==> src/rtl/id_ex_stage_pkg.sv <==
// Shared pipeline package.
// Holds the ALU-op encoding and the control bundle that travels down the
// pipeline. The ID/EX, EX/MEM and MEM/WB stages all register this same bundle.
package id_ex_stage_pkg;

    localparam int ALU_OP_W = 4;

    typedef enum logic [ALU_OP_W-1:0] {
        ALU_ADD  = 4'd0,
        ALU_SUB  = 4'd1,
        ALU_AND  = 4'd2,
        ALU_OR   = 4'd3,
        ALU_XOR  = 4'd4,
        ALU_SLL  = 4'd5,
        ALU_SRL  = 4'd6,
        ALU_SRA  = 4'd7,
        ALU_SLT  = 4'd8,
        ALU_SLTU = 4'd9
    } alu_op_e;

    typedef struct packed {
        alu_op_e alu_op;
        logic    alu_src;
        logic    mem_read;
        logic    mem_write;
        logic    reg_write;
        logic    mem_to_reg;
        logic    branch;
    } ctrl_t;

endpackage

==> src/rtl/id_ex_stage_if.sv <==
// ID -> EX pipeline bus.
// The master drives the decoded instruction (id_*); the slave (the ID/EX stage)
// drives the registered EX copy (ex_*).
// Handshake: id_valid qualifies the whole id_* bundle. There is no ready signal;
// the stage's stall output is the only backpressure. While stall=1 the producer
// must hold PC and IF/ID so the same instruction is presented again next cycle.
interface id_ex_stage_if
    import id_ex_stage_pkg::*;
#(
    parameter int DATA_W = 32,
    parameter int REG_W  = 5
);
    // ID side
    logic                id_valid;
    logic [DATA_W-1:0]   id_pc;
    logic [DATA_W-1:0]   id_rs1_data;
    logic [DATA_W-1:0]   id_rs2_data;
    logic [DATA_W-1:0]   id_imm;
    logic [REG_W-1:0]    id_rs1;
    logic [REG_W-1:0]    id_rs2;
    logic [REG_W-1:0]    id_rd;
    logic                id_uses_rs1;
    logic                id_uses_rs2;
    logic [ALU_OP_W-1:0] id_alu_op;
    logic                id_alu_src;
    logic                id_mem_read;
    logic                id_mem_write;
    logic                id_reg_write;
    logic                id_mem_to_reg;
    logic                id_branch;

    // EX side
    logic                ex_valid;
    logic [DATA_W-1:0]   ex_pc;
    logic [DATA_W-1:0]   ex_rs1_data;
    logic [DATA_W-1:0]   ex_rs2_data;
    logic [DATA_W-1:0]   ex_imm;
    logic [REG_W-1:0]    ex_rs1;
    logic [REG_W-1:0]    ex_rs2;
    logic [REG_W-1:0]    ex_rd;
    logic [ALU_OP_W-1:0] ex_alu_op;
    logic                ex_alu_src;
    logic                ex_mem_read;
    logic                ex_mem_write;
    logic                ex_reg_write;
    logic                ex_mem_to_reg;
    logic                ex_branch;

    modport master (
        output id_valid, id_pc, id_rs1_data, id_rs2_data, id_imm,
               id_rs1, id_rs2, id_rd, id_uses_rs1, id_uses_rs2,
               id_alu_op, id_alu_src, id_mem_read, id_mem_write,
               id_reg_write, id_mem_to_reg, id_branch,
        input  ex_valid, ex_pc, ex_rs1_data, ex_rs2_data, ex_imm,
               ex_rs1, ex_rs2, ex_rd, ex_alu_op, ex_alu_src, ex_mem_read,
               ex_mem_write, ex_reg_write, ex_mem_to_reg, ex_branch
    );

    modport slave (
        input  id_valid, id_pc, id_rs1_data, id_rs2_data, id_imm,
               id_rs1, id_rs2, id_rd, id_uses_rs1, id_uses_rs2,
               id_alu_op, id_alu_src, id_mem_read, id_mem_write,
               id_reg_write, id_mem_to_reg, id_branch,
        output ex_valid, ex_pc, ex_rs1_data, ex_rs2_data, ex_imm,
               ex_rs1, ex_rs2, ex_rd, ex_alu_op, ex_alu_src, ex_mem_read,
               ex_mem_write, ex_reg_write, ex_mem_to_reg, ex_branch
    );

endinterface

==> src/rtl/id_ex_stage_hazard_detect.sv <==
// hazard_detect: combinational load-use detector.
// Ports: ex_valid/ex_mem_read/ex_rd describe the instruction now in EX;
// id_valid/id_rs1/id_rs2/id_uses_rs1/id_uses_rs2 describe the one in ID;
// load_use is high when the ID instruction reads the register a load in EX
// has not yet produced.
module hazard_detect #(
    parameter int REG_W = 5
) (
    input  logic             ex_valid,
    input  logic             ex_mem_read,
    input  logic [REG_W-1:0] ex_rd,
    input  logic             id_valid,
    input  logic [REG_W-1:0] id_rs1,
    input  logic [REG_W-1:0] id_rs2,
    input  logic             id_uses_rs1,
    input  logic             id_uses_rs2,
    output logic             load_use
);

    logic rs1_hit;
    logic rs2_hit;

    // x0 is hard-wired zero, so a load targeting it never produces a value.
    assign rs1_hit  = id_uses_rs1 && (id_rs1 == ex_rd);
    assign rs2_hit  = id_uses_rs2 && (id_rs2 == ex_rd);
    assign load_use = ex_valid && ex_mem_read && (ex_rd != '0) && id_valid
                      && (rs1_hit || rs2_hit);

endmodule

==> src/rtl/id_ex_stage.sv <==
// id_ex_stage: ID/EX pipeline register with load-use stall and flush.
// Ports: clk, rst_n (synchronous active-low); flush squashes the ID
// instruction; stall (combinational) holds PC and IF/ID; stall_cnt and
// bubble_cnt are saturating performance counters; bus carries the ID inputs
// and the registered EX outputs.
module id_ex_stage
    import id_ex_stage_pkg::*;
#(
    parameter int DATA_W = 32,
    parameter int REG_W  = 5,
    parameter int CNT_W  = 16
) (
    input  logic             clk,
    input  logic             rst_n,
    input  logic             flush,
    output logic             stall,
    output logic [CNT_W-1:0] stall_cnt,
    output logic [CNT_W-1:0] bubble_cnt,
    id_ex_stage_if.slave     bus
);

    localparam logic [CNT_W-1:0] CNT_ONE = CNT_W'(1);

    logic              load_use;
    logic              bubble;
    logic              take;
    ctrl_t             id_ctrl;
    ctrl_t             ex_ctrl;
    logic              ex_valid_q;
    logic [DATA_W-1:0] ex_pc_q;
    logic [DATA_W-1:0] ex_rs1_data_q;
    logic [DATA_W-1:0] ex_rs2_data_q;
    logic [DATA_W-1:0] ex_imm_q;
    logic [REG_W-1:0]  ex_rs1_q;
    logic [REG_W-1:0]  ex_rs2_q;
    logic [REG_W-1:0]  ex_rd_q;

    hazard_detect #(.REG_W(REG_W)) u_hazard (
        .ex_valid    (ex_valid_q),
        .ex_mem_read (ex_ctrl.mem_read),
        .ex_rd       (ex_rd_q),
        .id_valid    (bus.id_valid),
        .id_rs1      (bus.id_rs1),
        .id_rs2      (bus.id_rs2),
        .id_uses_rs1 (bus.id_uses_rs1),
        .id_uses_rs2 (bus.id_uses_rs2),
        .load_use    (load_use)
    );

    // Flush wins: the ID instruction is squashed anyway, so holding it is pointless.
    assign stall  = load_use && !flush;
    assign bubble = load_use || flush;
    // An invalid ID slot also loads an all-zero bubble, but is not counted.
    assign take   = bus.id_valid && !bubble;

    always_comb begin
        id_ctrl            = '0;
        id_ctrl.alu_op     = alu_op_e'(bus.id_alu_op);
        id_ctrl.alu_src    = bus.id_alu_src;
        id_ctrl.mem_read   = bus.id_mem_read;
        id_ctrl.mem_write  = bus.id_mem_write;
        id_ctrl.reg_write  = bus.id_reg_write;
        id_ctrl.mem_to_reg = bus.id_mem_to_reg;
        id_ctrl.branch     = bus.id_branch;
    end

    // Bubbles clear every field, which also drops ex_mem_read so a held
    // consumer issues on the following cycle (at most one stall per load).
    always_ff @(posedge clk) begin
        if (!rst_n || !take) begin
            ex_valid_q    <= 1'b0;
            ex_pc_q       <= '0;
            ex_rs1_data_q <= '0;
            ex_rs2_data_q <= '0;
            ex_imm_q      <= '0;
            ex_rs1_q      <= '0;
            ex_rs2_q      <= '0;
            ex_rd_q       <= '0;
            ex_ctrl       <= '0;
        end else begin
            ex_valid_q    <= 1'b1;
            ex_pc_q       <= bus.id_pc;
            ex_rs1_data_q <= bus.id_rs1_data;
            ex_rs2_data_q <= bus.id_rs2_data;
            ex_imm_q      <= bus.id_imm;
            ex_rs1_q      <= bus.id_rs1;
            ex_rs2_q      <= bus.id_rs2;
            ex_rd_q       <= bus.id_rd;
            ex_ctrl       <= id_ctrl;
        end
    end

    always_ff @(posedge clk) begin
        if (!rst_n) begin
            stall_cnt  <= '0;
            bubble_cnt <= '0;
        end else begin
            if (stall && (stall_cnt != '1)) begin
                stall_cnt <= stall_cnt + CNT_ONE;
            end
            if (bubble && (bubble_cnt != '1)) begin
                bubble_cnt <= bubble_cnt + CNT_ONE;
            end
        end
    end

    assign bus.ex_valid      = ex_valid_q;
    assign bus.ex_pc         = ex_pc_q;
    assign bus.ex_rs1_data   = ex_rs1_data_q;
    assign bus.ex_rs2_data   = ex_rs2_data_q;
    assign bus.ex_imm        = ex_imm_q;
    assign bus.ex_rs1        = ex_rs1_q;
    assign bus.ex_rs2        = ex_rs2_q;
    assign bus.ex_rd         = ex_rd_q;
    assign bus.ex_alu_op     = ex_ctrl.alu_op;
    assign bus.ex_alu_src    = ex_ctrl.alu_src;
    assign bus.ex_mem_read   = ex_ctrl.mem_read;
    assign bus.ex_mem_write  = ex_ctrl.mem_write;
    assign bus.ex_reg_write  = ex_ctrl.reg_write;
    assign bus.ex_mem_to_reg = ex_ctrl.mem_to_reg;
    assign bus.ex_branch     = ex_ctrl.branch;

endmodule

==> src/flat_wrapper.sv <==
// flat-port wrapper written by rule: the top's interface ports become plain ports
module id_ex_stage_flat import id_ex_stage_pkg::*;
#(
    parameter int DATA_W = 32,
    parameter int REG_W  = 5,
    parameter int CNT_W  = 16
)
  (clk, rst_n, flush, stall, stall_cnt, bubble_cnt, bus_id_valid, bus_id_pc, bus_id_rs1_data, bus_id_rs2_data, bus_id_imm, bus_id_rs1, bus_id_rs2, bus_id_rd, bus_id_uses_rs1, bus_id_uses_rs2, bus_id_alu_op, bus_id_alu_src, bus_id_mem_read, bus_id_mem_write, bus_id_reg_write, bus_id_mem_to_reg, bus_id_branch, bus_ex_valid, bus_ex_pc, bus_ex_rs1_data, bus_ex_rs2_data, bus_ex_imm, bus_ex_rs1, bus_ex_rs2, bus_ex_rd, bus_ex_alu_op, bus_ex_alu_src, bus_ex_mem_read, bus_ex_mem_write, bus_ex_reg_write, bus_ex_mem_to_reg, bus_ex_branch);
  id_ex_stage_if #(.DATA_W(DATA_W), .REG_W(REG_W)) bus_i ();
  input  logic clk;
  input  logic rst_n;
  input  logic flush;
  output logic stall;
  output logic [CNT_W-1:0] stall_cnt;
  output logic [CNT_W-1:0] bubble_cnt;
  input wire logic [$bits(bus_i.id_valid)-1:0] bus_id_valid;
  input wire logic [$bits(bus_i.id_pc)-1:0] bus_id_pc;
  input wire logic [$bits(bus_i.id_rs1_data)-1:0] bus_id_rs1_data;
  input wire logic [$bits(bus_i.id_rs2_data)-1:0] bus_id_rs2_data;
  input wire logic [$bits(bus_i.id_imm)-1:0] bus_id_imm;
  input wire logic [$bits(bus_i.id_rs1)-1:0] bus_id_rs1;
  input wire logic [$bits(bus_i.id_rs2)-1:0] bus_id_rs2;
  input wire logic [$bits(bus_i.id_rd)-1:0] bus_id_rd;
  input wire logic [$bits(bus_i.id_uses_rs1)-1:0] bus_id_uses_rs1;
  input wire logic [$bits(bus_i.id_uses_rs2)-1:0] bus_id_uses_rs2;
  input wire logic [$bits(bus_i.id_alu_op)-1:0] bus_id_alu_op;
  input wire logic [$bits(bus_i.id_alu_src)-1:0] bus_id_alu_src;
  input wire logic [$bits(bus_i.id_mem_read)-1:0] bus_id_mem_read;
  input wire logic [$bits(bus_i.id_mem_write)-1:0] bus_id_mem_write;
  input wire logic [$bits(bus_i.id_reg_write)-1:0] bus_id_reg_write;
  input wire logic [$bits(bus_i.id_mem_to_reg)-1:0] bus_id_mem_to_reg;
  input wire logic [$bits(bus_i.id_branch)-1:0] bus_id_branch;
  output wire logic [$bits(bus_i.ex_valid)-1:0] bus_ex_valid;
  output wire logic [$bits(bus_i.ex_pc)-1:0] bus_ex_pc;
  output wire logic [$bits(bus_i.ex_rs1_data)-1:0] bus_ex_rs1_data;
  output wire logic [$bits(bus_i.ex_rs2_data)-1:0] bus_ex_rs2_data;
  output wire logic [$bits(bus_i.ex_imm)-1:0] bus_ex_imm;
  output wire logic [$bits(bus_i.ex_rs1)-1:0] bus_ex_rs1;
  output wire logic [$bits(bus_i.ex_rs2)-1:0] bus_ex_rs2;
  output wire logic [$bits(bus_i.ex_rd)-1:0] bus_ex_rd;
  output wire logic [$bits(bus_i.ex_alu_op)-1:0] bus_ex_alu_op;
  output wire logic [$bits(bus_i.ex_alu_src)-1:0] bus_ex_alu_src;
  output wire logic [$bits(bus_i.ex_mem_read)-1:0] bus_ex_mem_read;
  output wire logic [$bits(bus_i.ex_mem_write)-1:0] bus_ex_mem_write;
  output wire logic [$bits(bus_i.ex_reg_write)-1:0] bus_ex_reg_write;
  output wire logic [$bits(bus_i.ex_mem_to_reg)-1:0] bus_ex_mem_to_reg;
  output wire logic [$bits(bus_i.ex_branch)-1:0] bus_ex_branch;
  assign bus_i.id_valid = bus_id_valid;
  assign bus_i.id_pc = bus_id_pc;
  assign bus_i.id_rs1_data = bus_id_rs1_data;
  assign bus_i.id_rs2_data = bus_id_rs2_data;
  assign bus_i.id_imm = bus_id_imm;
  assign bus_i.id_rs1 = bus_id_rs1;
  assign bus_i.id_rs2 = bus_id_rs2;
  assign bus_i.id_rd = bus_id_rd;
  assign bus_i.id_uses_rs1 = bus_id_uses_rs1;
  assign bus_i.id_uses_rs2 = bus_id_uses_rs2;
  assign bus_i.id_alu_op = bus_id_alu_op;
  assign bus_i.id_alu_src = bus_id_alu_src;
  assign bus_i.id_mem_read = bus_id_mem_read;
  assign bus_i.id_mem_write = bus_id_mem_write;
  assign bus_i.id_reg_write = bus_id_reg_write;
  assign bus_i.id_mem_to_reg = bus_id_mem_to_reg;
  assign bus_i.id_branch = bus_id_branch;
  assign bus_ex_valid = bus_i.ex_valid;
  assign bus_ex_pc = bus_i.ex_pc;
  assign bus_ex_rs1_data = bus_i.ex_rs1_data;
  assign bus_ex_rs2_data = bus_i.ex_rs2_data;
  assign bus_ex_imm = bus_i.ex_imm;
  assign bus_ex_rs1 = bus_i.ex_rs1;
  assign bus_ex_rs2 = bus_i.ex_rs2;
  assign bus_ex_rd = bus_i.ex_rd;
  assign bus_ex_alu_op = bus_i.ex_alu_op;
  assign bus_ex_alu_src = bus_i.ex_alu_src;
  assign bus_ex_mem_read = bus_i.ex_mem_read;
  assign bus_ex_mem_write = bus_i.ex_mem_write;
  assign bus_ex_reg_write = bus_i.ex_reg_write;
  assign bus_ex_mem_to_reg = bus_i.ex_mem_to_reg;
  assign bus_ex_branch = bus_i.ex_branch;
  id_ex_stage #(.DATA_W(DATA_W), .REG_W(REG_W), .CNT_W(CNT_W)) u_core (.clk(clk), .rst_n(rst_n), .flush(flush), .stall(stall), .stall_cnt(stall_cnt), .bubble_cnt(bubble_cnt), .bus(bus_i));
endmodule
==> config.mk <==
export PLATFORM = ihp-sg13g2
export DESIGN_NAME = id_ex_stage_flat
export DESIGN_NICKNAME = d
export VERILOG_FILES = /design/src/rtl/id_ex_stage_pkg.sv /design/src/rtl/id_ex_stage_if.sv /design/src/rtl/id_ex_stage_hazard_detect.sv /design/src/rtl/id_ex_stage.sv /design/src/flat_wrapper.sv
export SDC_FILE = /design/constraint.sdc
export NUM_CORES = 1
export LEC_CHECK = 0
export BUFFER_PORTS_ARGS = -buffer_cell sg13g2_buf_2
export CORE_MARGIN = 20
export CORE_UTILIZATION = 51
export CTS_CLUSTER_SIZE = 8
export DETAILED_ROUTE_END_ITERATION = 6
export GPL_ROUTABILITY_DRIVEN = 0
export PLACE_DENSITY = 0.87
export SLEW_MARGIN = 20
export SYNTH_ARGS = -nofsm -noshare
export SYNTH_HDL_FRONTEND = slang
export SYNTH_HIERARCHICAL = 1
export SYNTH_SLANG_ARGS = --single-unit
==> constraint.sdc <==
create_clock -name clk -period 3.4 [get_ports clk]
set_input_delay 0.17 -clock clk [delete_from_list [all_inputs] [get_ports clk]]
set_output_delay 0.17 -clock clk [all_outputs]
set_load 0.02 [all_outputs]
Word level (Yosys, flattened, before mapping). Index checks and enable logic that the tools add are counted.

Output and inout port bits: 187. Flip-flop bits (word level): 186. Word-level logic and storage cells: 42.

Muxes and demuxes: 1. Equality and inequality tests: 4. Reductions and logical operators: 18. Add/subtract/negate cells: 2.

Operators with widths (number): adder 16 x 1 -> 16 bit (second input constant) (2); inequality test 16 bit (second input constant) (2); == test 5 bit (2); logical AND 1 bit (10); nonzero test 5 bit (1); logical NOT 1 bit (4); logical OR 1 bit (3); two-way mux 1 bit (1).

Longest topological paths before layout. Gate-level depths: netlist of the first run.

Word-level depth: 10. Mapped depth: 10.

By module. Netlist of the first run, hierarchy kept.

By module, submodules not included: id_ex_stage (cells an instance 519, area an instance 12267.2 µm², instances 1); hazard_detect (cells an instance 18, area an instance 246.8 µm², instances 1).

Worst setup path before layout of the first run. Ideal clock, no wire load.

Path type: reg-to-reg. Start: register u_core.ex_rd_q[2] (netlist: u_core/bus.ex_rd[2]). End: register u_core.stall_cnt[9]. Arrival: 1486 ps. Stages on the path, launching flop included: 10. Setup time: 122 ps. Setup slack: 1792 ps. Cells stage by stage: dfrbpq_1 > xor2_1 > nor4_2 > nand3_1 > a21oi_1 > nand3b_1 > or3_1 > buf_1 > nor4_2 > mux2_1.

Longest elaborated chain between the ends: 6. Elaborated cells on any way between the ends: 11.

RTL lines: start, declared (line id_ex_stage.sv:36) `logic [REG_W-1:0] ex_rd_q;`; start signal, assigned (line id_ex_stage.sv:88) `ex_rd_q <= bus.id_rd;`; == test 5 bit, or another cell as far along (line id_ex_stage_hazard_detect.sv:24) `assign rs1_hit = id_uses_rs1 && (id_rs1 == ex_rd);`; logical AND 1 bit, on equally long branches (line id_ex_stage_hazard_detect.sv:24, id_ex_stage_hazard_detect.sv:25, id_ex_stage_hazard_detect.sv:26); logical OR 1 bit or logical AND 1 bit (tied branches) (line id_ex_stage_hazard_detect.sv:27, id_ex_stage_hazard_detect.sv:26); logical AND 1 bit (*) (line id_ex_stage_hazard_detect.sv:27) `&& (rs1_hit || rs2_hit);`; net u_core.load_use (line id_ex_stage.sv:24) `logic load_use;`; logical AND 1 bit (*) (line id_ex_stage.sv:51) `assign stall = load_use && !flush;`; logical AND 1 bit (*) (line id_ex_stage.sv:98) `if (stall && (stall_cnt != '1)) begin`; end signal, assigned (line id_ex_stage.sv:99) `stall_cnt <= stall_cnt + CNT_ONE;`; end, declared (line id_ex_stage.sv:17) `output logic [CNT_W-1:0] stall_cnt,`.

Mark *: on every way through the listed nets, which the timed path passes. The rest lies on a longest branch. A chain may end at the register's enable or synchronous reset.

Worst setup path in the final report of the first run.
Start: input port bus_id_rs1[4]. End: register u_core.ex_rs1_data_q[4] (netlist: u_core/bus.ex_rs1_data[4]).

Longest elaborated chain between the ends: 9.

RTL lines: start, declared (line flat_wrapper.sv:21) `input wire logic [$bits(bus_i.id_rs1)-1:0] bus_id_rs1;`; == test 5 bit (line id_ex_stage_hazard_detect.sv:24); logical AND 1 bit (line id_ex_stage_hazard_detect.sv:24); logical OR 1 bit (line id_ex_stage_hazard_detect.sv:27); logical AND 1 bit (line id_ex_stage_hazard_detect.sv:27); net u_core.load_use (line id_ex_stage.sv:24); logical OR 1 bit (line id_ex_stage.sv:52) `assign bubble = load_use || flush;`; logical NOT 1 bit (line id_ex_stage.sv:54) `assign take = bus.id_valid && !bubble;`; logical AND 1 bit (line id_ex_stage.sv:54); logical NOT 1 bit (line id_ex_stage.sv:70) `if (!rst_n || !take) begin`; logical OR 1 bit (line id_ex_stage.sv:70); end signal, assigned (line id_ex_stage.sv:83) `ex_rs1_data_q <= bus.id_rs1_data;`; end, declared (line id_ex_stage.sv:31) `logic [DATA_W-1:0] ex_rs1_data_q;`.

The timed path passes the listed nets, and every way through them passes these cells.

==> key figures, run 1 <==
Clocking
  • H-tree levels: 5
  • Clock buffer depth: 3
  • TritonCTS Buffers: slightly below 50
  • CTS tree: done
  • Clock latency on the worst-skew pair: ~0.37 ns
  • Clock transition at the registers of the reported paths: roughly 0.030 ns
  • Root buffer cell: buf_8
  • CTS resizes: 0
  • CTS sink cnt: roughly 190

Timing
  • Final Hold Vio Count: 0
  • Final Cycle Share: 0.656
  • Max-fanout violation count: 1
  • Fin Clk Skew: ~0.0083 ns
  • # setup viols final: 0
  • FMAX: ~450 MHz
  • Relative slew margins: 0.869
  • Min cycle time layout: 2.23 ns
  • Tightest Pin Transition: roughly 0.33 ns
  • RSZ-0062 raised after global routing: no
  • Fin. max-slew vios: 0
  • Setup TNS: 0 ns

Pwr
  • Pwr Density: about 260 nW/um^2
  • VDD IR-drop max: 2.80 mV
  • Leakage dissipation: around 400 nW

Outcome
  • Outcome: finished with violations
  • Violated checks: max-fanout violations

Synth
  • Syn Inst Count: between 500 and 600
  • Register area share after synthesis: 0.728
  • Mapped Area: approximately 13000 um^2
  • Yosys warns: 5
  • Syn_area_per_cell: between 20 and 25 um^2
  • Synth top area share: 0.728
  • Post-synthesis register bit count: 186
  • Synth cell types: 29
  • Post-synth top area cell: dfrbpq_1
  • Top post-synthesis cells by area: dfrbpq_1 (73%), and2_1 (12%), a21oi_1 (1.5%)

Finish
  • Area growth syn-to-layout: 68.1%
  • Post-route cell area: 21000 um^2
  • Layout cell share with drive strength beyond 1: 0.313
  • Nets: approximately 1.4k
  • Layout fillers: 598
  • Antenna diode count: 0

Critical path
  • Kind of start point of the critical path: primary input
  • WS Path Type: in2reg
  • Slowest CP cell: dlygate4sd3_1
  • CP Data Required Time: between 3 and 4 ns
  • Critical path arrival: between 2 and 2.5 ns
  • Largest fanout on the critical path: 8
  • Critical path capture point type: flop
  • Most used cell, CP: buf_1
  • Max stage delay on crit path: ~0.4 ns
  • Crit path cell chain: dlygate4sd3_1 -> buf_2 -> xor2_1 -> nor4_2 -> nand3_1 -> a21oi_1 -> nor2_1 -> and3_1 -> buf_1 -> buf_1 -> buf_1 -> buf_1 -> and2_1
  • FF-to-FF Start: u_core/bus.ex_rd[2]$_SDFF_PP0_
  • Crit. Startpoint: bus_id_rs1[4]

Detailed routing
  • Post-route DRC violation count: 0
  • DR pass1 iterations: 5
  • Wl on Metal2: 26000 um
  • WL Metal4: ~4300 um
  • Routed Wire Length: between 40000 and 50000 um
  • WL/cell: roughly 37 um
  • Metal3 routed WL: between 15000 and 20000 um
  • Vias per inst: between 5 and 6
  • DR vias: 7350
  • Iteration-0 DRC Markers: 740
  • Post-route ant nets: 0

Floorplanning
  • Die area: 38700 um^2
  • Die Ht: ~200 um
  • Horiz. Die Dim: just under 200 um
  • N_taps: 0
  • Cell Rows: 40
  • I/O pin cnt: between 300 and 400
  • Initial Util: 0.529
  • Total core area: 23700 um^2

Placement
  • Placed instance area: approximately 17000 um^2
  • I/O Buffers: 345
  • Post-DP HPWL: about 26000 um

GRT
  • Largest net degree at the start of global routing: 17
  • Total grt overflow: 0
  • Initial antenna violation count: 0
  • Gr usage total: 0.161
  • Vias in the first global route: just over 7k
  • First-pass GRT wire length: 66100 um

Run
  • Max_cap viols: 0

Min path
  • Hold path startpoint: bus_id_valid
  • Hold Path Class: in2reg
## stage by stage
| stage | util | hold slack [ns] | worst slack (ns) | cells | total power (W) |
|---|---|---|---|---|---|
| 2_1_floorplan | - | 0.257 | 1.79 | 722 | 0.00314 |
| 3_3_place_gp | 0.718 | 0.302 | 1.42 | 1074 | 0.00325 |
| 3_5_place_dp | 0.718 | 0.299 | 1.35 | 1074 | 0.00326 |
| 4_1_cts | 0.889 | 0.0708 | 1.31 | 1283 | 0.00545 |
| 5_1_grt | 0.889 | 0.0692 | 1.03 | 1283 | 0.00566 |
| 6_report | 0.889 | 0.0921 | 1.17 | 1283 | 0.00556 |
## worst max-delay path: cells and delay by family
kind                      cells  cell delay [ns]
xor gates and xnor gates      1             0.13
and+or+nand+nor               5             0.78
AOI/OAI and AO/OA             1             0.14
buffers and inverters         6             1.26
## power by group
group          internal [W]  switching, W
combinational      0.000188      0.000168
clock               0.00140      0.000762
sequential          0.00302     0.0000152
total               0.00461      0.000945
## synthesized netlist by cell type
cell,count
dfrbpq_1,186
and2_1,164
a21oi_1,21
nor3_1,15
o21ai_1,14
nand2_1,13
nor2_1,13
buf_1,12
nand4_1,12
inv_1,11
buf_2,10
nand3_1,8
xor2_1,8
and4_1,7
mux2_1,6
nor2b_1,6
nor4_2,5
and3_1,4
a221oi_1,3
nor4_1,3
or2_1,3
or3_1,3
buf_8,2
nand3b_1,2
xnor2_1,2
nand2b_1,1
nor3_2,1
or3_2,1
tiehi,1
## area by class of cell
class | instances | area [um^2] | area share
Tie cell | 186 | 1350 | 0.0642
Timing Repair Buffer | 530 | 5870 | 0.279
Clock inverter | 6 | 32.7 | 0.00155
Sequential cell | 186 | 9110 | 0.433
Clock buffer | 49 | 1500 | 0.0715
Multi-Input combinational cell | 315 | 3110 | 0.148
Inverter | 11 | 59.9 | 0.00285
## routing by layer
metal	part of all wire	vias to the layer above	track usage
Metal1	-	3220	-
Metal4	0.089	6	0.0192
Metal3	0.37	507	0.206
Metal2	0.54	3617	0.448
Metal5	0.0014	-	0
## layout by cell type (no fill, tap or decap), drive strengths merged
cell type,Yosys,layout
a21oi,21,21
a221oi,3,3
and2,164,164
and3,4,4
and4,7,7
buf,24,425
dfrbpq,186,186
dlygate4sd3,0,154
inv,11,17
mux2,6,6
nand2,13,13
nand2b,1,1
nand3,8,8
nand3b,2,2
nand4,12,12
nor2,13,13
nor2b,6,6
nor3,16,16
nor4,8,8
o21ai,14,14
or2,3,3
or3,4,4
tiehi,1,186
xnor2,2,2
xor2,8,8
## cell families (layout without fill, tap and decap cells)
| family | Yosys count | in the layout | share of synthesized area |
|---|---|---|---|
| buffers and inverters | 35 | 596 | 0.0228 |
| xor gates and xnor gates | 10 | 10 | 0.0116 |
| muxes | 6 | 6 | 0.00870 |
| DFF | 186 | 186 | 0.728 |
| other | 1 | 186 | 0.000580 |
| AOI/OAI and AO/OA | 38 | 38 | 0.0289 |
| and+or+nand+nor | 261 | 261 | 0.199 |
## worst paths after layout
| path | endpoint | slack, ns | cells past startpoint |
|---|---|---|---|
| worst max register to register | u_core/bus.ex_rs1_data[4]$_SDFF_PP0_ | 1.20 | 11 |
| worst max-delay path | u_core/bus.ex_rs1_data[4]$_SDFF_PP0_ | 1.17 | 13 |
| worst min register to register | u_core/stall_cnt[5]$_SDFFE_PN0P_ | 0.31 | 2 |
| worst min-delay path | u_core/bus.ex_valid$_DFF_P_ | 0.09 | 2 |
## repair_timing
action                    4_1_cts  5_1_grt
setup buffers                   0        0
hold buffers                  154        0
hold endpoints to repair      155        0
Note: power is estimated with default switching activity, not from simulation.
==> inputs of run 2 (changes only) <==
Settings changed: CORE_UTILIZATION 51 to 43, PLACE_DENSITY 0.87 to 0.78.
Clock period 3.4 ns to 1.9 ns, I/O delays scaled along.
==> key figures, run 2 (same netlist as run 1, synthesis figures left out) <==
GRT
  • First-pass GRT wire length: 56500 um (-14%)
  • Vias in the first global route: 6654 (-7.7%)
  • Total grt overflow: 0 (unchanged)
  • Largest net degree at the start of global routing: 17 (unchanged)
  • Initial antenna violation count: 0 (unchanged)
  • Gr usage total: 0.117 (-0.0436)

Placement
  • Post-DP HPWL: 26000 um (-0.62%)
  • I/O Buffers: 345 (unchanged)
  • Placed instance area: 17100 um^2 (+0.63%)
  • Number of cells in the design after placement: 1086 (+1.1%)

Finish
  • Layout cell share with drive strength beyond 1: 0.314 (+0.00125)
  • Most frequent cells in the layout: buf_2 (347), dfrbpq_1 (186), tiehi (186)
  • Area growth syn-to-layout: 69.1%
  • Antenna diode count: 0 (unchanged)
  • Post-route cell area: 21200 um^2 (+0.61%)
  • Fin util: 0.747 (-0.142)
  • Nets: 1452 (+0.97%)
  • Commonest non-fill, non-tap cell in the layout: buf_2
  • Non-filler cells, final: 1297 (+1.1%)

Critical path
  • Critical path arrival: 2.00 ns (-0.48 ns)
  • Crit. Startpoint: u_core/bus.ex_rd[2]$_SDFF_PP0_
  • FF-to-FF Start: u_core/bus.ex_rd[2]$_SDFF_PP0_
  • Critical path capture point type: flop
  • Reg2reg path depth: 8 (-3)
  • Kind of start point of the critical path: flop
  • CP Data Required Time: 2.15 ns (-1.50 ns)
  • Largest fanout on the critical path: 6 (-2)
  • R2r setup slk: 0.15 ns (-1.05 ns)
  • WS Path Type: reg2reg
  • Reg2reg end: u_core/stall_cnt[12]$_SDFFE_PN0P_

Floorplanning
  • I/O pin cnt: 346 (unchanged)
  • Die Ht: 211 um (+7.1%)
  • N_taps: 0 (unchanged)
  • Initial Util: 0.442 (-0.0874)
  • Horiz. Die Dim: 211 um (+7.1%)
  • Total core area: 28300 um^2 (+20%)
  • Cell Rows: 44 (+10%)
  • Die area: 44400 um^2 (+15%)

Detailed routing
  • WL/cell: 30.5 um (-18%)
  • DR vias: 6457 (-12%)
  • Post-route DRC violation count: 0 (unchanged)
  • Iteration-0 DRC Markers: 406 (-45%)
  • Wl on Metal2: 23200 um (-11%)
  • Post-route ant nets: 0 (unchanged)
  • WL Metal4: 1210 um (-71%)
  • DR pass1 iterations: 5 (unchanged)
  • Vias per inst: 4.98 (-13%)
  • Highest routed layer: Metal4
  • Routed Wire Length: 39600 um (-17%)
  • Metal3 routed WL: 15100 um (-14%)

Pwr
  • Leakage dissipation: 664 nW (+66%)
  • VDD IR-drop max: 5.39 mV (+92%)
  • Pwr Density: 463 nW/um^2 (+75%)
  • Power after layout: 0.00980 W (+76%)

Clocking
  • Clock latency on the worst-skew pair: 0.37 ns (about the same)
  • TritonCTS Buffers: 49 (unchanged)
  • CTS tree: done
  • Clock buffer depth: 3 (unchanged)
  • CTS sink cnt: 186 (unchanged)
  • H-tree levels: 5 (unchanged)
  • Root buffer cell: buf_8
  • Clock transition at the registers of the reported paths: 0.03 ns (about the same)

Outcome
  • Outcome: finished with violations
  • Violated checks: max-fanout violations

Min path
  • Hold Path Class: in2reg
  • Hold path startpoint: flush
  • Worst Hold Depth: 4 (+2)
  • Hold EP: u_core/stall_cnt[0]$_SDFFE_PN0P_

Timing
  • # setup viols final: 0 (unchanged)
  • Max-fanout violation count: 1 (unchanged)
  • Fin. max-slew vios: 0 (unchanged)
  • Final Hold Vio Count: 0 (unchanged)
  • Relative slew margins: 0.866 (-0.00316)
  • Min cycle time layout: about 1.8 ns
  • Fin Clk Skew: 0.00631 ns (-0.00198 ns)
  • FMAX: about 570 MHz
  • Tightest Pin Transition: 0.337 ns (+0.00791 ns)
  • RSZ-0062 raised after global routing: no
  • Final Cycle Share: 0.923

Run
  • Max_cap viols: 0 (unchanged)
run 2: cell count changes in the layout (fill, tap and decap cells not counted), sizes merged:
cell | previous run | this run
buf | 425 | 439
run 2: power by group:
part | switching [W] | internal (W)
clock | 0.00125 | 0.00251
sequential | 0.0000226 | 0.00540
combinational | 0.000268 | 0.000341
run 2: timing repair:
action                                  4_1_cts  5_1_grt
setup buffers                                 0        2
endpoints found under the setup margin        3       52
gates resized for setup                       1        2
endpoints found under the hold margin       154        0
pin swaps                                     0        3
hold buffers                                154        0
run 2: through the flow:
| step | setup TNS (ns) | hold WS, ns | worst slack, ns |
|---|---|---|---|
| 2_1_floorplan | 0 | 0.182 | 0.292 |
| 3_3_place_gp | 0 | 0.245 | 0.163 |
| 3_5_place_dp | -0.00210 | 0.245 | -0.00210 |
| 4_1_cts | 0 | 0.0697 | 0.0728 |
| 5_1_grt | 0 | 0.0675 | 0.00124 |
| 6_report | 0 | 0.0720 | 0.146 |
run 2: worst max path at each step:
stage,endpoint,slack [ns],cells past startpoint
after floorplan,u_core/stall_cnt[9]$_SDFFE_PN0P_,0.29,9
after CTS,u_core/bus.ex_imm[7]$_SDFF_PP0_,0.07,10
after global routing,u_core/stall_cnt[9]$_SDFFE_PN0P_,0.001,8
after detailed placement,u_core/bus.ex_imm[7]$_SDFF_PP0_,-0.002,10
final,u_core/stall_cnt[12]$_SDFFE_PN0P_,0.15,8
after global placement,u_core/bus.ex_rs2_data[24]$_SDFF_PP0_,0.16,9
run 2: final cells by class:
class                   count  area, um^2
flip-flops and latches    186        9110
fillers                  1053        7170
multi-input cells         315        3120
inverters                  11        59.9
repair buffers            544        5990
clock inverters             6        32.7
tie cells                 186        1350
clock buffers              49        1500
run 2: per-layer routing:
layer | global-route usage | vias to the layer above
Metal5 | 0 | -
Metal4 | 0.00209 | 0
Metal1 | - | 3245
Metal2 | 0.329 | 3061
Metal3 | 0.158 | 151
run 2: worst max-delay path, cell delays in order, from the launching register on:
cell      delay, ns
dfrbpq_1       0.22
xor2_1         0.13
nor4_2         0.16
nand3_1        0.10
a21oi_1        0.18
nand3b_1       0.23
nor3_2         0.23
and4_1         0.23
mux2_1         0.16
==> inputs of run 3 (changes only) <==
Settings changed: PLACE_DENSITY 0.78 to 0.75.
Clock period 1.9 ns to 1.5 ns, I/O delays scaled along.
==> key figures, run 3 (same netlist as run 1, synthesis figures left out) <==
Min path
  • Hold Path Class: in2reg
  • Hold EP: u_core/bubble_cnt[9]$_SDFFE_PN0P_
  • Worst Hold Depth: 4 (unchanged)
  • Hold path startpoint: rst_n

GRT
  • Total grt overflow: 0 (unchanged)
  • First-pass GRT wire length: 55800 um (-1.3%)
  • Largest net degree at the start of global routing: 17 (unchanged)
  • Initial antenna violation count: 0 (unchanged)
  • Vias in the first global route: 6770 (+1.7%)
  • Gr usage total: 0.114 (-0.00320)

Timing
  • Max-fanout violation count: 1 (unchanged)
  • Relative slew margins: 0.848 (-0.0172)
  • Setup TNS: -1.32 ns (-1.32 ns)
  • Tightest Pin Transition: 0.380 ns (+0.0431 ns)
  • Final Hold Vio Count: 0 (unchanged)
  • Final Cycle Share: 1.06 (+0.132)
  • Fin worst setup slack: -0.0826 ns (-0.228 ns)
  • Min cycle time layout: 1.58 ns (-0.172 ns)
  • Fin Clk Skew: 0.00672 ns (+0.000412 ns)
  • # setup viols final: 46 (+46)
  • Fin. max-slew vios: 0 (unchanged)
  • FMAX: 632 MHz (+11%)
  • RSZ-0062 raised after global routing: yes

Detailed routing
  • Post-route DRC violation count: 0 (unchanged)
  • WL/cell: 32.7 um (+7.1%)
  • Iteration-0 DRC Markers: 450 (+11%)
  • Metal3 routed WL: 15900 um (+4.9%)
  • DR pass1 iterations: 5 (unchanged)
  • Vias per inst: 5.18 (+4.1%)
  • WL Metal4: 1920 um (+58%)
  • Wl on Metal2: 25600 um (+10%)
  • DR vias: 6894 (+6.8%)
  • Routed Wire Length: 43500 um (+9.8%)
  • Post-route ant nets: 0 (unchanged)

Finish
  • Post-route cell area: 22800 um^2 (+7.7%)
  • Most frequent cells in the layout: buf_2 (354), tiehi (186), dfrbpq_1 (181)
  • Antenna diode count: 0 (unchanged)
  • Layout fillers: 938 (-11%)
  • Nets: 1484 (+2.2%)
  • Layout cell share with drive strength beyond 1: 0.359 (+0.0456)
  • Multi-input logic area: 3250 um^2 (+4.2%)
  • Area growth syn-to-layout: 82.2%
  • Sequential Area: 9120 um^2 (about the same)
  • Commonest non-fill, non-tap cell in the layout: buf_2

Placement
  • I/O Buffers: 345 (unchanged)
  • Pre-CTS setup slack: -0.112 ns (-0.110 ns)
  • Post-DP HPWL: 25500 um (-2.0%)
  • Placed instance area: 17300 um^2 (+1.3%)

Pwr
  • Pwr Density: 552 nW/um^2 (+19%)
  • VDD IR-drop max: 30.9 mV (+470%)
  • Leakage dissipation: 615 nW (-7.4%)
  • Power after layout: 0.0126 W (+28%)

Critical path
  • Top Family by Delay on Critical Path: simple AND/OR/NAND/NOR gates
  • Crit path cell chain: xor2_1 -> nor4_2 -> nand3_1 -> a21oi_2 -> nor2_2 -> buf_2 -> buf_1 -> and3_2 -> buf_8 -> buf_8 -> buf_16 -> buf_16 -> and2_1
  • CP bufs+invs: 6 (+6)
  • Max stage delay on crit path: 0.20 ns (-0.03 ns)
  • Reg2reg path depth: 13 (+5)
  • R2r setup slk: -0.08 ns (-0.23 ns)
  • Critical path arrival: 1.83 ns (-0.17 ns)
  • Crit. Startpoint: u_core/bus.ex_rd[2]$_SDFF_PP0_
  • WS Path Type: reg2reg
  • FF-to-FF Start: u_core/bus.ex_rd[2]$_SDFF_PP0_
  • Critical path capture point type: flop
  • Kind of start point of the critical path: flop
  • Reg2reg end: u_core/bus.ex_rs1_data[10]$_SDFF_PP0_
  • Largest fanout on the critical path: 8 (+2)
  • CP Data Required Time: 1.75 ns (-0.40 ns)
  • Slowest CP cell: dfrbpq_2

Clocking
  • H-tree levels: 5 (unchanged)
  • CTS sink cnt: 186 (unchanged)
  • Clock buffer depth: 3 (unchanged)
  • Root buffer cell: buf_8
  • TritonCTS Buffers: 49 (unchanged)
  • Clock latency on the worst-skew pair: 0.37 ns (about the same)
  • CTS tree: done
  • Clock transition at the registers of the reported paths: 0.03 ns (about the same)

Outcome
  • Outcome: finished with violations
  • Violated checks: max-fanout violations, negative setup slack

Floorplanning
  • Die Ht: 211 um (unchanged)
  • Initial Util: 0.442 (unchanged)
  • Horiz. Die Dim: 211 um (unchanged)
  • I/O pin cnt: 346 (unchanged)
  • Total core area: 28300 um^2 (unchanged)
  • Die area: 44400 um^2 (unchanged)
  • Cell Rows: 44 (unchanged)
  • N_taps: 0 (unchanged)

Run
  • Max_cap viols: 0 (unchanged)
[run 3: worst register-to-register path: cells and delay by family, from the launching register on]
family | cells | stage delay [ns]
DFF | 1 | 0.20
AOI/OAI and AO/OA | 1 | 0.13
and+or+nand+nor | 5 | 0.53
buffers and inverters | 6 | 0.50
xor gates and xnor gates | 1 | 0.11
[run 3: what timing repair did]
action,in CTS,in global routing
pin swaps,10,140
setup endpoints to repair,90,178
hold endpoints to repair,156,0
gates resized for setup,8,118
setup buffers,5,18
hold buffers,154,0
[run 3: per-layer routing]
metal,global-route usage,vias to the layer above,part of all wire
Metal1,-,3323,-
Metal5,0,-,0.00046
Metal4,0.00378,4,0.044
Metal2,0.314,3316,0.59
Metal3,0.157,251,0.37
[run 3: power breakdown]
| group | internal, W | switching, W |
|---|---|---|
| combinational | 0.000545 | 0.000377 |
| clock | 0.00318 | 0.00160 |
| sequential | 0.00685 | 0.0000283 |
| total | 0.0106 | 0.00200 |
[run 3: cell type report]
class | instances | share of cell area
repair buffers | 576 | 0.328
tie cells | 186 | 0.0592
clock inverters | 6 | 0.00143
multi-input cells | 315 | 0.143
flip-flops and latches | 186 | 0.400
clock buffers | 50 | 0.0663
inverters | 11 | 0.00263
[run 3: how the worst max path moves through the flow]
| stage | to | slack [ns] | cells past startpoint |
|---|---|---|---|
| after floorplan | u_core/stall_cnt[9]$_SDFFE_PN0P_ | 0.01 | 9 |
| after global placement | u_core/stall_cnt[12]$_SDFFE_PN0P_ | -0.07 | 8 |
| after detailed placement | u_core/stall_cnt[12]$_SDFFE_PN0P_ | -0.11 | 8 |
| after CTS | u_core/bus.ex_imm[0]$_SDFF_PP0_ | -0.09 | 11 |
| after global routing | u_core/bus.ex_rs1_data[10]$_SDFF_PP0_ | -0.19 | 13 |
| final | u_core/bus.ex_rs1_data[10]$_SDFF_PP0_ | -0.08 | 13 |
[run 3: through the flow]
step / instances / utilization / hold WS [ns]
floorplan: 722 / - / 0.162
global placement: 1100 / 0.611 / 0.225
detailed placement: 1100 / 0.611 / 0.225
CTS: 1315 / 0.757 / 0.0122
global route: 1330 / 0.804 / 0.0326
finish: 1330 / 0.804 / 0.0328
